===== config.mk =====
export PLATFORM = ihp-sg13g2
export DESIGN_NAME = bin2bcd_conv
export DESIGN_NICKNAME = d
export VERILOG_FILES = /design/src/rtl/bin2bcd_conv.sv
export SDC_FILE = /design/constraint.sdc
export NUM_CORES = 1
export LEC_CHECK = 0
export ABC_AREA = 1
export BUFFER_PORTS_ARGS = -buffer_cell sg13g2_buf_2
export CORE_MARGIN = 25
export CORE_UTILIZATION = 58
export CTS_BUF_LIST = sg13g2_buf_8
export DETAILED_ROUTE_END_ITERATION = 6
export HOLD_SLACK_MARGIN = 0.1
export PLACE_DENSITY_LB_ADDON = 0.1
export SYNTH_ARGS = -nofsm -noshare
export SYNTH_HDL_FRONTEND = slang
export SYNTH_SLANG_ARGS = --single-unit

===== constraint.sdc =====
create_clock -name sys_clk -period 1.2 [get_ports sys_clk]
set_input_delay 0.18 -clock sys_clk [delete_from_list [all_inputs] [get_ports sys_clk]]
set_output_delay 0.18 -clock sys_clk [all_outputs]
set_load 0.03 [all_outputs]

===== src/rtl/bin2bcd_conv.sv =====
// -----------------------------------------------------------------------------
// bin2bcd_conv
//   Sequential binary-to-BCD converter using the shift-add-3 (double dabble)
//   algorithm, one binary bit per clock. Produces a packed BCD word for the
//   seven-segment display path. Values above 10^DIGITS-1 saturate to all-9
//   digits and raise overflow.
//
// Parameters
//   BIN_W   width of the unsigned binary input (1..4*DIGITS)
//   DIGITS  number of BCD digits produced
//
// Ports
//   sys_clk   in   1          system clock, rising edge
//   rst_n     in   1          asynchronous active-low reset
//   start     in   1          conversion request, only honoured while idle
//   bin_in    in   BIN_W      binary value, captured when start is accepted
//   busy      out  1          high from accept through the DONE state cycle
//   done      out  1          one-cycle pulse: bcd_out/overflow just updated
//   bcd_out   out  4*DIGITS   packed BCD result, digit 0 in [3:0]
//   overflow  out  1          last captured value exceeded 10^DIGITS-1
// -----------------------------------------------------------------------------
module bin2bcd_conv #(
    parameter int BIN_W  = 20,
    parameter int DIGITS = 6
) (
    input  logic                  sys_clk,
    input  logic                  rst_n,
    input  logic                  start,
    input  logic [BIN_W-1:0]      bin_in,
    output logic                  busy,
    output logic                  done,
    output logic [4*DIGITS-1:0]   bcd_out,
    output logic                  overflow
);

    localparam int BCD_W = 4 * DIGITS;
    localparam int CNT_W = (BIN_W > 1) ? $clog2(BIN_W) : 1;
    localparam logic [63:0]      MAX_VAL  = 64'(10 ** DIGITS) - 64'd1;
    localparam logic [CNT_W-1:0] LAST_CNT = CNT_W'(BIN_W - 1);

    typedef enum logic [1:0] {
        IDLE  = 2'd0,
        SHIFT = 2'd1,
        DONE  = 2'd2
    } state_t;

    state_t             state_reg, state_next;
    logic [BIN_W-1:0]   shift_reg, shift_next;
    logic [BCD_W-1:0]   work_reg, work_next;
    logic [BCD_W-1:0]   work_adj;
    logic [CNT_W-1:0]   cnt_reg, cnt_next;
    logic               ovf_reg, ovf_next;
    logic               busy_reg, busy_next;
    logic               done_reg, done_next;
    logic [BCD_W-1:0]   bcd_out_reg, bcd_out_next;
    logic               overflow_reg, overflow_next;
    logic [BCD_W+BIN_W-1:0] shifted;

    // Add-3 correction on every nibble in parallel. A nibble never exceeds 9
    // before correction, so the 4-bit sum cannot carry into the next digit.
    generate
        for (genvar gi = 0; gi < DIGITS; gi++) begin : g_adj
            assign work_adj[4*gi +: 4] = (work_reg[4*gi +: 4] >= 4'd5)
                                       ? work_reg[4*gi +: 4] + 4'd3
                                       : work_reg[4*gi +: 4];
        end
    endgenerate

    // Combined {bcd, binary} left shift: binary MSB enters BCD bit 0.
    assign shifted = {work_adj, shift_reg} << 1;

    always_comb begin
        state_next    = state_reg;
        shift_next    = shift_reg;
        work_next     = work_reg;
        cnt_next      = cnt_reg;
        ovf_next      = ovf_reg;
        done_next     = 1'b0;
        bcd_out_next  = bcd_out_reg;
        overflow_next = overflow_reg;

        case (state_reg)
            IDLE: begin
                if (start) begin
                    shift_next = bin_in;
                    work_next  = '0;
                    cnt_next   = '0;
                    ovf_next   = (64'(bin_in) > MAX_VAL);
                    state_next = SHIFT;
                end
            end
            SHIFT: begin
                work_next  = shifted[BCD_W+BIN_W-1:BIN_W];
                shift_next = shifted[BIN_W-1:0];
                cnt_next   = cnt_reg + 1'b1;
                if (cnt_reg == LAST_CNT) begin
                    state_next = DONE;
                end
            end
            DONE: begin
                // Saturate instead of showing a wrapped value.
                bcd_out_next  = ovf_reg ? {DIGITS{4'h9}} : work_reg;
                overflow_next = ovf_reg;
                done_next     = 1'b1;
                state_next    = IDLE;
            end
            default: begin
                state_next = IDLE;
            end
        endcase

        // busy is registered from the next state so it rises on the accept
        // edge and falls on the edge that leaves DONE.
        busy_next = (state_next != IDLE);
    end

    always_ff @(posedge sys_clk or negedge rst_n) begin
        if (!rst_n) begin
            state_reg    <= IDLE;
            shift_reg    <= '0;
            work_reg     <= '0;
            cnt_reg      <= '0;
            ovf_reg      <= 1'b0;
            busy_reg     <= 1'b0;
            done_reg     <= 1'b0;
            bcd_out_reg  <= '0;
            overflow_reg <= 1'b0;
        end else begin
            state_reg    <= state_next;
            shift_reg    <= shift_next;
            work_reg     <= work_next;
            cnt_reg      <= cnt_next;
            ovf_reg      <= ovf_next;
            busy_reg     <= busy_next;
            done_reg     <= done_next;
            bcd_out_reg  <= bcd_out_next;
            overflow_reg <= overflow_next;
        end
    end

    assign busy     = busy_reg;
    assign done     = done_reg;
    assign bcd_out  = bcd_out_reg;
    assign overflow = overflow_reg;

endmodule


# == Word-level counts from Yosys, hierarchy flattened ==
# Index checks and enable logic that the tools add are counted.
# word_totals
ff_bits,79
in_bits,23
output_inout_bits,27
wordCells,49
# classes
add_sub_neg,7
magnitude_cmp,7
n_eq_ne,4
muxes,17
n_reduce_logical,5
# ops
cell,count
$mux W24,2
$pmux W24 S2,1
$pmux W20 S2,1
$ge A4 B3 Y1 const B,6
$add A4 B2 Y4 const B,5
$gt A20 B20 Y1 const B,1
$mux W20,1
$mux W4,5
$pmux W5 S2,1
$add A5 B1 Y5 const B,1
$eq A5 B5 Y1 const B,1
$mux W5,1
$mux W2,2
$pmux W2 S2,1
$reduce_and A2 Y1,2
$reduce_bool A2 Y1,2
$add A3 B2 Y3 const B,1
$mux W3,1
$eq A2 B1 Y1 const B,1
$eq A2 B2 Y1 const B,1
$logic_not A2 Y1,1
$ne A2 B2 Y1 const B,1
$mux W1,1

# == Depth between registers and ports, before layout ==
# Gate-level depths: netlist of run 1.
# depth
depth_word,4
ltp_mapped,9
ltp_nobuf,9

# == Worst setup path after synthesis of run 1 ==
# No wires, ideal clock.
# synth_path
kind,flip-flop to flip-flop
start,register state_reg[0]
end,register shift_reg[1]
setup_time_ns,0.119
arrival_ns,0.742
required_ns,1.081
slack_ns,0.339
path_stages_with_launch,7
path_buffers,2
synth_period_minus_slack_ns,0.861
cell_sequence,dfrbpq_1 inv_1 nor2_1 buf_2 buf_2 a21oi_1 a21o_1
# synth_between
elab_chain_cells,3
word_cells_on_any_way,6
classes_between,eq/ne (2); mux (1); reduce/logical (3)
# synth_lines
item,line_no,text
"start, declared",47,"state_t state_reg, state_next;"
"start signal, assigned",129,state_reg <= state_next;
$eq A2 B1 Y1 or $logic_not A2 Y1 (tied branches),82,case (state_reg)
$reduce_bool A2 Y1 (no source line) or $ne A2 B2 Y1 (tied branches),--,
$reduce_and A2 Y1 (no source line),--,
"end signal, assigned",130,shift_reg <= shift_next;
"end, declared",48,"logic [BIN_W-1:0] shift_reg, shift_next;"
# Parallel ways exist; a longest one is shown, timed or not.
# A chain may end at the register's enable or synchronous reset.

# == Worst setup path after layout of run 1 ==
# layout_path
start,register state_reg[1]
end,register bcd_out_reg[17] (netlist: bcd_out[17])
# layout_between
elab_chain_cells,1
# layout_lines
item,line_no,text
$eq A2 B2 Y1,82,
"end signal, assigned",136,bcd_out_reg <= bcd_out_next;
"end, declared",55,"logic [BCD_W-1:0] bcd_out_reg, bcd_out_next;"
# No other way between the ends.

==> impl_metrics.json, run 1 <==
{
  "cts_root_buffer": "buf_8",
  "grt_usage_pct": 7.11,
  "diodes": 0,
  "crit_required_ns": 1.29,
  "syn-instance-count": 407,
  "vias": 3003,
  "rrSetupSlack_ns": 0.12,
  "cts_tree": "done",
  "routed_via_density": 5.99,
  "power.static_leakage_nw": 243,
  "power_density_nw_per_um2": 1290,
  "num_io_pins": 50,
  "status": "finished with violations",
  "critPathLaunchType": "flop",
  "final.setup_skew_ns": 0.00385,
  "path_cells": "inv_1 -> nor2_2 -> inv_2 -> nor2_2 -> buf_2 -> inv_4 -> o21ai_1",
  "dr.pass1.iters": 4,
  "ys.flop_type": "dfrbpq_1",
  "die-height_um": 156,
  "post-place-ws_ns": 0.0314,
  "critPathMaxStageDelay_ns": 0.20,
  "relSlewSlack_pct": 90.3,
  "peakVddDrop_uv": 13200,
  "synth.distinct_cells": 23,
  "drt_iter0_drc": 195,
  "drv_cap": 0,
  "yosys_warnings": 1,
  "post-cts-setup-buffers": 0,
  "synth.top_cells.by_area": "dfrbpq_1 59%, nand2_1 11%, o21ai_1 6.8%, inv_1 3.9%, a21oi_1 3.5%",
  "clkTransAtPathRegs_ns": 0.03,
  "yosysTopAreaCell": "dfrbpq_1",
  "clock-sinks": 79,
  "fin_nets": 525,
  "antenna_found_initial": 0,
  "fp.coreArea_um2": 10800,
  "yosys.area_share.simple_pct": 19.0,
  "grt_pass1_wl_um": 19300,
  "drc": 0,
  "synth_seq_area_share_pct": 58.9,
  "synth_xor_area_share_pct": 1.33,
  "drive_gt1_share_pct": 16.2,
  "cts_buffer_depth": 2,
  "synth_top_cells_by_count": "100 x nand2_1, 79 x dfrbpq_1, 49 x o21ai_1",
  "synth_seq_cells": 79,
  "routedWlPerCell_um": 23.8,
  "worstPathArrival_ns": 1.17,
  "finalCriticalPeriod_ns": 1.08,
  "finalMaxSlewViolations": 0,
  "ant_nets": 0,
  "crit_top_cell": "nor2_2",
  "hp-class": "input port to flop",
  "nWellTaps": 0,
  "htree_levels": 4,
  "cp_slowest_cell": "dfrbpq_1",
  "syn-cell-area_um2": 6570,
  "path_class": "flop to flop",
  "dp_hpwl_um": 9210,
  "synth_comb_area_leader": "simple AND/OR/NAND/NOR gates",
  "syn_nets": 430,
  "grt_start_max_net_pins": 17,
  "setup_ws_ns": 0.122,
  "critical_path.max_fanout": 8,
  "drt_wl_total_um": 11900,
  "fmax_mhz": 927,
  "setup_viol": 0,
  "start_util_pct": 60.9,
  "tritoncts.num_buffers": 17,
  "portBuffers": 49,
  "synth_most_common_cell": "nand2_1",
  "hold_ws_ns": 0.138,
  "grt_pass1_vias": 3053,
  "clk_latency_ns": 0.22,
  "std_cell_rows": 27,
  "die_area_um2": 24500,
  "endpoint_kind": "flop",
  "synth_compound_gate_area_share_pct": 14.0,
  "violations": "fanout limit",
  "area_growth_pct": 16.0,
  "fin_setup_tns_ns": 0,
  "fin_util_pct": 70.7,
  "yosysTopAreaCellShare_pct": 58.9,
  "period_share_pct": 89.9,
  "final_hold_viol_count": 0,
  "tightest_slew_ns": 0.243,
  "fp.dieW_um": 156,
  "drv_fanout": 1,
  "gp_congestion": 0.494,
  "muxShareOfSynthArea_pct": 0,
  "rsz0062_at_grt": "no",
  "syn_avg_cell_area_um2": 16.1,
  "overflow": 0
}
-- cell usage in the layout, fill, tap and decap left out, types with 2 or more instances in the layout --
cell      Yosys  final
a21oi_1      25     25
nand2b_1      2      2
inv_1        47     48
xnor2_1       6      6
buf_8         1     18
o21ai_1      49     49
nor2_2        2      3
inv_2         2      2
a21o_1        6      6
buf_1         7     35
nand3_1      23     23
nand2_1     100    100
nor3_1        2      2
buf_2         8     56
a22oi_1      16     16
nand3b_1      5      5
nor2_1       22     21
dfrbpq_1     79     79
-- critical path, delay by kind of cell (launching register included) --
family / cells / cell delay, ns
AOI/OAI and AO/OA: 1 / 0.09
buffers and inverters: 4 / 0.41
DFF: 1 / 0.20
and+or+nand+nor: 2 / 0.24
-- routing by layer --
| layer | up-vias | part of all wire, % | routed length (um) | track usage, % |
|---|---|---|---|---|
| Metal5 | - | 0 | 0 | 0 |
| Metal4 | 0 | 2.5 | 298 | 0 |
| Metal3 | 58 | 43 | 5190 | 10.9 |
| Metal2 | 1363 | 54 | 6460 | 18.4 |
| Metal1 | 1582 | - | - | - |
-- kinds of logic (layout without fill, tap and decap cells) --
group,Yosys count,in the layout
compound gates,96,96
xor+xnor,6,6
buf+inv,67,161
simple gates,159,159
flops,79,79
-- stage by stage --
stage	cells	power [mW]	instance area (um^2)
finish	501	9.85	7620
global route	501	10.4	7620
CTS	501	9.89	7610
detailed placement	483	8.18	7200
global placement	483	8.05	7200
floorplan	407	7.35	6570
-- final cells by class --
cell class,count,area (um^2)
Sequential cell,79,3870
Fill cell,505,3160
Multi-Input combinational cell,261,2260
Timing Repair Buffer,93,800
Clock buffer,17,401
Inverter,50,281
Clock inverter,1,5.44
-- report_power, final --
part	switching [mW]	internal, mW
Clock	0.657	1.03
Combinational	1.59	1.01
Sequential	0.418	5.13
Total	2.67	7.18
-- what timing repair did --
item / 4_1_cts / 5_1_grt
hold buffers: 0 / 0
gates resized for setup: 0 / 3
endpoints found under the setup margin: 0 / 16
-- final timing paths --
| path | from | cells past startpoint | to |
|---|---|---|---|
| max in group asynchronous | rst_n | 3 | bcd_out[11] |
| setup / recovery | state_reg[1] | 7 | bcd_out[17] |
| hold / removal | bin_in[17] | 3 | shift_reg[17] |
| setup reg to reg | state_reg[1] | 7 | bcd_out[17] |
| hold reg to reg | overflow | 2 | overflow |
| min in group asynchronous | rst_n | 1 | shift_reg[10] |
Note: power is estimated with default switching activity, not from simulation.
==> run 2, diff against run 1 <==
--- a/config.mk
+++ b/config.mk
@@ -13,6 +13,7 @@
 export DETAILED_ROUTE_END_ITERATION = 6
 export HOLD_SLACK_MARGIN = 0.1
 export PLACE_DENSITY_LB_ADDON = 0.1
+export RECOVER_POWER = 50
 export SYNTH_ARGS = -nofsm -noshare
 export SYNTH_HDL_FRONTEND = slang
 export SYNTH_SLANG_ARGS = --single-unit
==> run 2 against run 1 <==
  * The flow still finishes with violations (fanout limit)
  * Worst hold slack barely moved
  * Power fell by 0.31%
  * Non-clock buffer count did not move
  * Final cell count did not move
  * Utilization fell by 0.32 points
  * Global-route usage did not move
  * Combinational power barely moved
  * First-iteration DRC count rose by 1.5%
  * Via count fell by 0.43%
==> impl_metrics.json, run 2 (synthesized netlist as in run 1, its figures left out) <==
{
  "mostFrequentLayoutCells": "100 x nand2_1, 79 x dfrbpq_1, 51 x buf_1, 49 x o21ai_1, 48 x inv_1",
  "area_growth_pct": 15.4,
  "clkTransAtPathRegs_ns": 0.03,
  "drv_fanout": 1,
  "final_hold_viol_count": 0,
  "antenna_found_initial": 0,
  "final.setup_skew_ns": 0.00404,
  "drt_wl_total_um": 11900,
  "dr.pass1.iters": 4,
  "std_cell_rows": 27,
  "power_density_nw_per_um2": 1290,
  "final_common_cell": "nand2_1",
  "fp.coreArea_um2": 10800,
  "ctsHoldBuffers": 0,
  "relSlewSlack_pct": 90.2,
  "die-height_um": 156,
  "path_class": "flop to flop",
  "endpoint_kind": "flop",
  "peakVddDrop_uv": 13200,
  "cts_root_buffer": "buf_8",
  "vias": 2990,
  "setup_ws_ns": 0.130,
  "period_share_pct": 89.1,
  "cts_buffer_depth": 2,
  "critPathLaunchType": "flop",
  "clock-sinks": 79,
  "multi_input_area_um2": 2260,
  "routedWlPerCell_um": 23.7,
  "routed_via_density": 5.97,
  "violations": "fanout limit",
  "hp-class": "input port to flop",
  "crit_required_ns": 1.29,
  "ant_nets": 0,
  "setup_viol": 0,
  "drt_iter0_drc": 198,
  "tightest_slew_ns": 0.245,
  "dp_hpwl_um": 9210,
  "htree_levels": 4,
  "dr_wl_metal3_um": 5180,
  "status": "finished with violations",
  "tritoncts.num_buffers": 17,
  "nWellTaps": 0,
  "diodes": 0,
  "fp.dieW_um": 156,
  "post-place-ws_ns": 0.0314,
  "metal4_length_um": 301,
  "finalCriticalPeriod_ns": 1.07,
  "portBuffers": 49,
  "drt-metal2-wl_um": 6420,
  "top_layer_used": "Metal4",
  "die_area_um2": 24500,
  "cts_tree": "done",
  "grt_pass1_vias": 3053,
  "finalPower_mw": 9.82,
  "worstPathArrival_ns": 1.16,
  "drc": 0,
  "fin_nets": 525,
  "finalMaxSlewViolations": 0,
  "critical_path.max_fanout": 8,
  "num_io_pins": 50,
  "regArea_um2": 3870,
  "drv_cap": 0,
  "grt_start_max_net_pins": 17,
  "drive_gt1_share_pct": 13.0,
  "n_fill_cell": 511,
  "start_util_pct": 60.9,
  "gp_congestion": 0.494,
  "grt_pass1_wl_um": 19300,
  "fin_setup_tns_ns": 0,
  "post-cts-setup-buffers": 0,
  "power.static_leakage_nw": 243,
  "rsz0062_at_grt": "no",
  "overflow": 0,
  "fmax_mhz": 935,
  "grt_usage_pct": 7.11,
  "clk_latency_ns": 0.22
}
run 2: changes by cell type in the layout (fill, tap and decap cells not counted):
cell   previous run  this run
buf_2            56        41
buf_4             1         0
buf_1            35        51
run 2: critical path: stages (launching register included):
cell and delay [ns]:
dfrbpq_1 0.20, inv_1 0.08, nor2_2 0.06, nor2_1 0.08, buf_2 0.14, buf_1 0.17, buf_1 0.11, nand2_1 0.05
o21ai_1 0.04
run 2: timing repair:
action,in CTS,in global routing
endpoints found under the setup margin,0,16
hold endpoints to repair,0,0
gates resized for setup,0,3
run 2: final timing paths:
check                              from            end  slack (ns)  cells past startpoint
min in group asynchronous         rst_n  shift_reg[10]        0.25                      1
min                          bin_in[17]  shift_reg[17]        0.14                      3
max in group asynchronous         rst_n     bcd_out[8]        0.41                      3
min reg2reg                    overflow       overflow        0.29                      2
max reg2reg                state_reg[0]  shift_reg[18]        0.13                      8
max                        state_reg[0]  shift_reg[18]        0.13                      8
run 2: layer usage:
| metal | vias up | track usage, % |
|---|---|---|
| Metal2 | 1359 | 18.4 |
| Metal3 | 48 | 10.9 |
| Metal5 | - | 0 |
| Metal1 | 1583 | - |
| Metal4 | 0 | 0 |
run 2: cell type report:
type,instances,area share [%]
Clock buffer,17,5.29
Clock inverter,1,0.0718
Inverter,50,3.71
Multi-Input combinational cell,261,29.8
Sequential cell,79,51.1
Timing Repair Buffer,93,10.1
run 2: stage by stage:
| step | hold WS, ns | util [%] | cell area (um^2) | cells |
|---|---|---|---|---|
| 4_1_cts | 0.124 | 70.6 | 7610 | 501 |
| 3_3_place_gp | 0.278 | 66.8 | 7200 | 483 |
| 2_1_floorplan | 0.268 | - | 6570 | 407 |
| 3_5_place_dp | 0.280 | 66.8 | 7200 | 483 |
| 5_1_grt | 0.125 | 70.3 | 7580 | 501 |
| 6_report | 0.138 | 70.3 | 7580 | 501 |
run 2: power breakdown:
| group | total (mW) | switching (mW) | internal, mW |
|---|---|---|---|
| combinational | 2.58 | 1.59 | 0.988 |
| sequential | 5.55 | 0.418 | 5.13 |
| clock | 1.69 | 0.655 | 1.03 |
==> run 3, diff against run 2 <==
--- a/config.mk
+++ b/config.mk
@@ -8,8 +8,7 @@
 export ABC_AREA = 1
 export BUFFER_PORTS_ARGS = -buffer_cell sg13g2_buf_2
 export CORE_MARGIN = 25
-export CORE_UTILIZATION = 58
-export CTS_BUF_LIST = sg13g2_buf_8
+export CORE_UTILIZATION = 57
 export DETAILED_ROUTE_END_ITERATION = 6
 export HOLD_SLACK_MARGIN = 0.1
 export PLACE_DENSITY_LB_ADDON = 0.1
==> run 3 against run 2 <==
  * The run still ends with fanout limit unresolved
  * Combinational power is essentially flat
  * Clock power shrank 2%
  * Worst setup slack gained 0.0063 ns
  * Wire length shrank 0.40%
  * Critical path depth shrank 1
  * Power shrank 0.31%
  * Worst hold slack lost 0.0070 ns
  * Clock skew shrank 0.0023 ns
  * Fmax grew 0.59%
  * Sequential share of layout area shrank 1.5 points
  * Largest power group unchanged
==> impl_metrics.json, run 3 (synthesized netlist as in run 1, its figures left out) <==
{
  "critPathLaunchType": "flop",
  "cts_tree": "done",
  "p_int_mw": 7.15,
  "power.switching_mw": 2.64,
  "dr.pass1.iters": 4,
  "area_growth_pct": 19.0,
  "dp_hpwl_um": 8960,
  "start_util_pct": 58.2,
  "hold_ws_ns": 0.131,
  "pwr-share-seq_pct": 56.7,
  "worstPathArrival_ns": 1.26,
  "period_share_pct": 88.6,
  "cts_root_buffer": "buf_4",
  "die-height_um": 157,
  "grt_pass1_wl_um": 19200,
  "relSlewSlack_pct": 90.6,
  "post-place-ws_ns": 0.0968,
  "endpoint_kind": "flop",
  "p_sw_share_pct": 27.0,
  "power_density_nw_per_um2": 1250,
  "clkTransAtPathRegs_ns": 0.03,
  "final_hold_viol_count": 0,
  "diodes": 0,
  "fp.dieW_um": 157,
  "power.static_leakage_nw": 265,
  "violations": "fanout limit",
  "grt_pass1_vias": 3100,
  "cts_buffer_depth": 2,
  "fin_setup_tns_ns": 0,
  "ant_nets": 0,
  "crit_required_ns": 1.39,
  "vias": 3044,
  "setup_viol": 0,
  "fin_nets": 539,
  "dr_wl_metal3_um": 5120,
  "drc": 0,
  "fp.coreArea_um2": 11300,
  "p_clk_share_pct": 16.8,
  "num_io_pins": 50,
  "drive_gt1_share_pct": 13.0,
  "drt-metal2-wl_um": 6300,
  "grt_usage_pct": 6.90,
  "status": "finished with violations",
  "rsz0062_at_grt": "no",
  "drt_iter0_drc": 143,
  "fmax_mhz": 941,
  "post-cts-setup-buffers": 0,
  "routedWlPerCell_um": 23.0,
  "std_cell_rows": 28,
  "mostFrequentLayoutCells": "100 x nand2_1, 79 x dfrbpq_1, 49 x o21ai_1, 48 x inv_1, 47 x buf_1",
  "peakVddDrop_uv": 16200,
  "htree_levels": 4,
  "die_area_um2": 24800,
  "tightest_slew_ns": 0.237,
  "placed_cells_incl_taps": 482,
  "final.setup_skew_ns": 0.00170,
  "routed_via_density": 5.91,
  "finalCriticalPeriod_ns": 1.06,
  "critical_path.max_fanout": 8,
  "drv_fanout": 1,
  "final_common_cell": "nand2_1",
  "setup_ws_ns": 0.137,
  "nWellTaps": 0,
  "portBuffers": 49,
  "gp_congestion": 0.503,
  "clk_latency_ns": 0.33,
  "layout.cells.non_filler": 515,
  "clock-sinks": 79,
  "tritoncts.num_buffers": 17,
  "antenna_found_initial": 0,
  "combPwrFrac_pct": 26.5,
  "drt_wl_total_um": 11900,
  "drv_cap": 0,
  "hp-class": "input port to flop",
  "path_class": "flop to flop",
  "finalMaxSlewViolations": 0,
  "overflow": 0,
  "grt_start_max_net_pins": 17,
  "metal4_length_um": 426
}
[run 3: cell count changes in the layout (fill, tap and decap cells not counted)]
cell,before,now
dlygate4sd3_1,0,15
buf_1,51,47
buf_2,41,44
buf_4,0,1
buf_8,18,17
nor2_1,21,22
nor2_2,3,2
[run 3: stage by stage]
stage | area (um^2) | total power, mW | util [%]
6_report | 7810 | 9.79 | 69.3
3_3_place_gp | 7240 | 8.04 | 64.2
5_1_grt | 7810 | 10.4 | 69.3
3_5_place_dp | 7240 | 8.16 | 64.2
4_1_cts | 7880 | 9.86 | 69.9
2_1_floorplan | 6570 | 7.35 | -
[run 3: power groups by stage]
stage / logic, mW / clock network, mW / registers (mW)
detailed placement: 2.58 / 0 / 5.59
global route: 2.97 / 1.78 / 5.63
floorplan: 1.63 / 0 / 5.72
CTS: 2.63 / 1.68 / 5.55
finish: 2.59 / 1.65 / 5.55
global placement: 2.49 / 0 / 5.55
[run 3: what timing repair did]
item                                   4_1_cts  5_1_grt
endpoints found under the hold margin       15        0
resized for setup                            0        2
hold buffers                                15        0
setup endpoints to repair                    0        6
[run 3: path summary, 6_finish.rpt]
path | from | to | slack (ns) | cells after the start
worst min-delay path | bin_in[5] | shift_reg[5] | 0.13 | 4
worst min register to register | overflow | overflow | 0.29 | 2
min in group asynchronous | rst_n | shift_reg[9] | 0.17 | 1
worst max-delay path | state_reg[0] | shift_reg[12] | 0.14 | 7
worst max register to register | state_reg[0] | shift_reg[12] | 0.14 | 7
max in group asynchronous | rst_n | bcd_out[10] | 0.52 | 3
[run 3: final cells by class]
type / instances / area (um^2)
clock buffer: 17 / 392
fill: 544 / 3470
clock inverter: 1 / 5.44
inverter: 50 / 281
sequential: 79 / 3870
timing repair buffer: 107 / 1010
multi-input combinational: 261 / 2250
[run 3: layer usage]
metal / global-route usage [%] / part of all wire (%)
Metal2: 18.0 / 53
Metal3: 10.4 / 43
Metal4: 0.0753 / 3.6
Metal5: 0 / 0
[run 3: worst max-delay path, cell delays in order (launching register included)]
cell and delay (ns):
dfrbpq_1 0.22, inv_1 0.07, nor2_1 0.08, buf_2 0.13, buf_2 0.14, buf_2 0.14, a21oi_1 0.05, o21ai_1 0.10
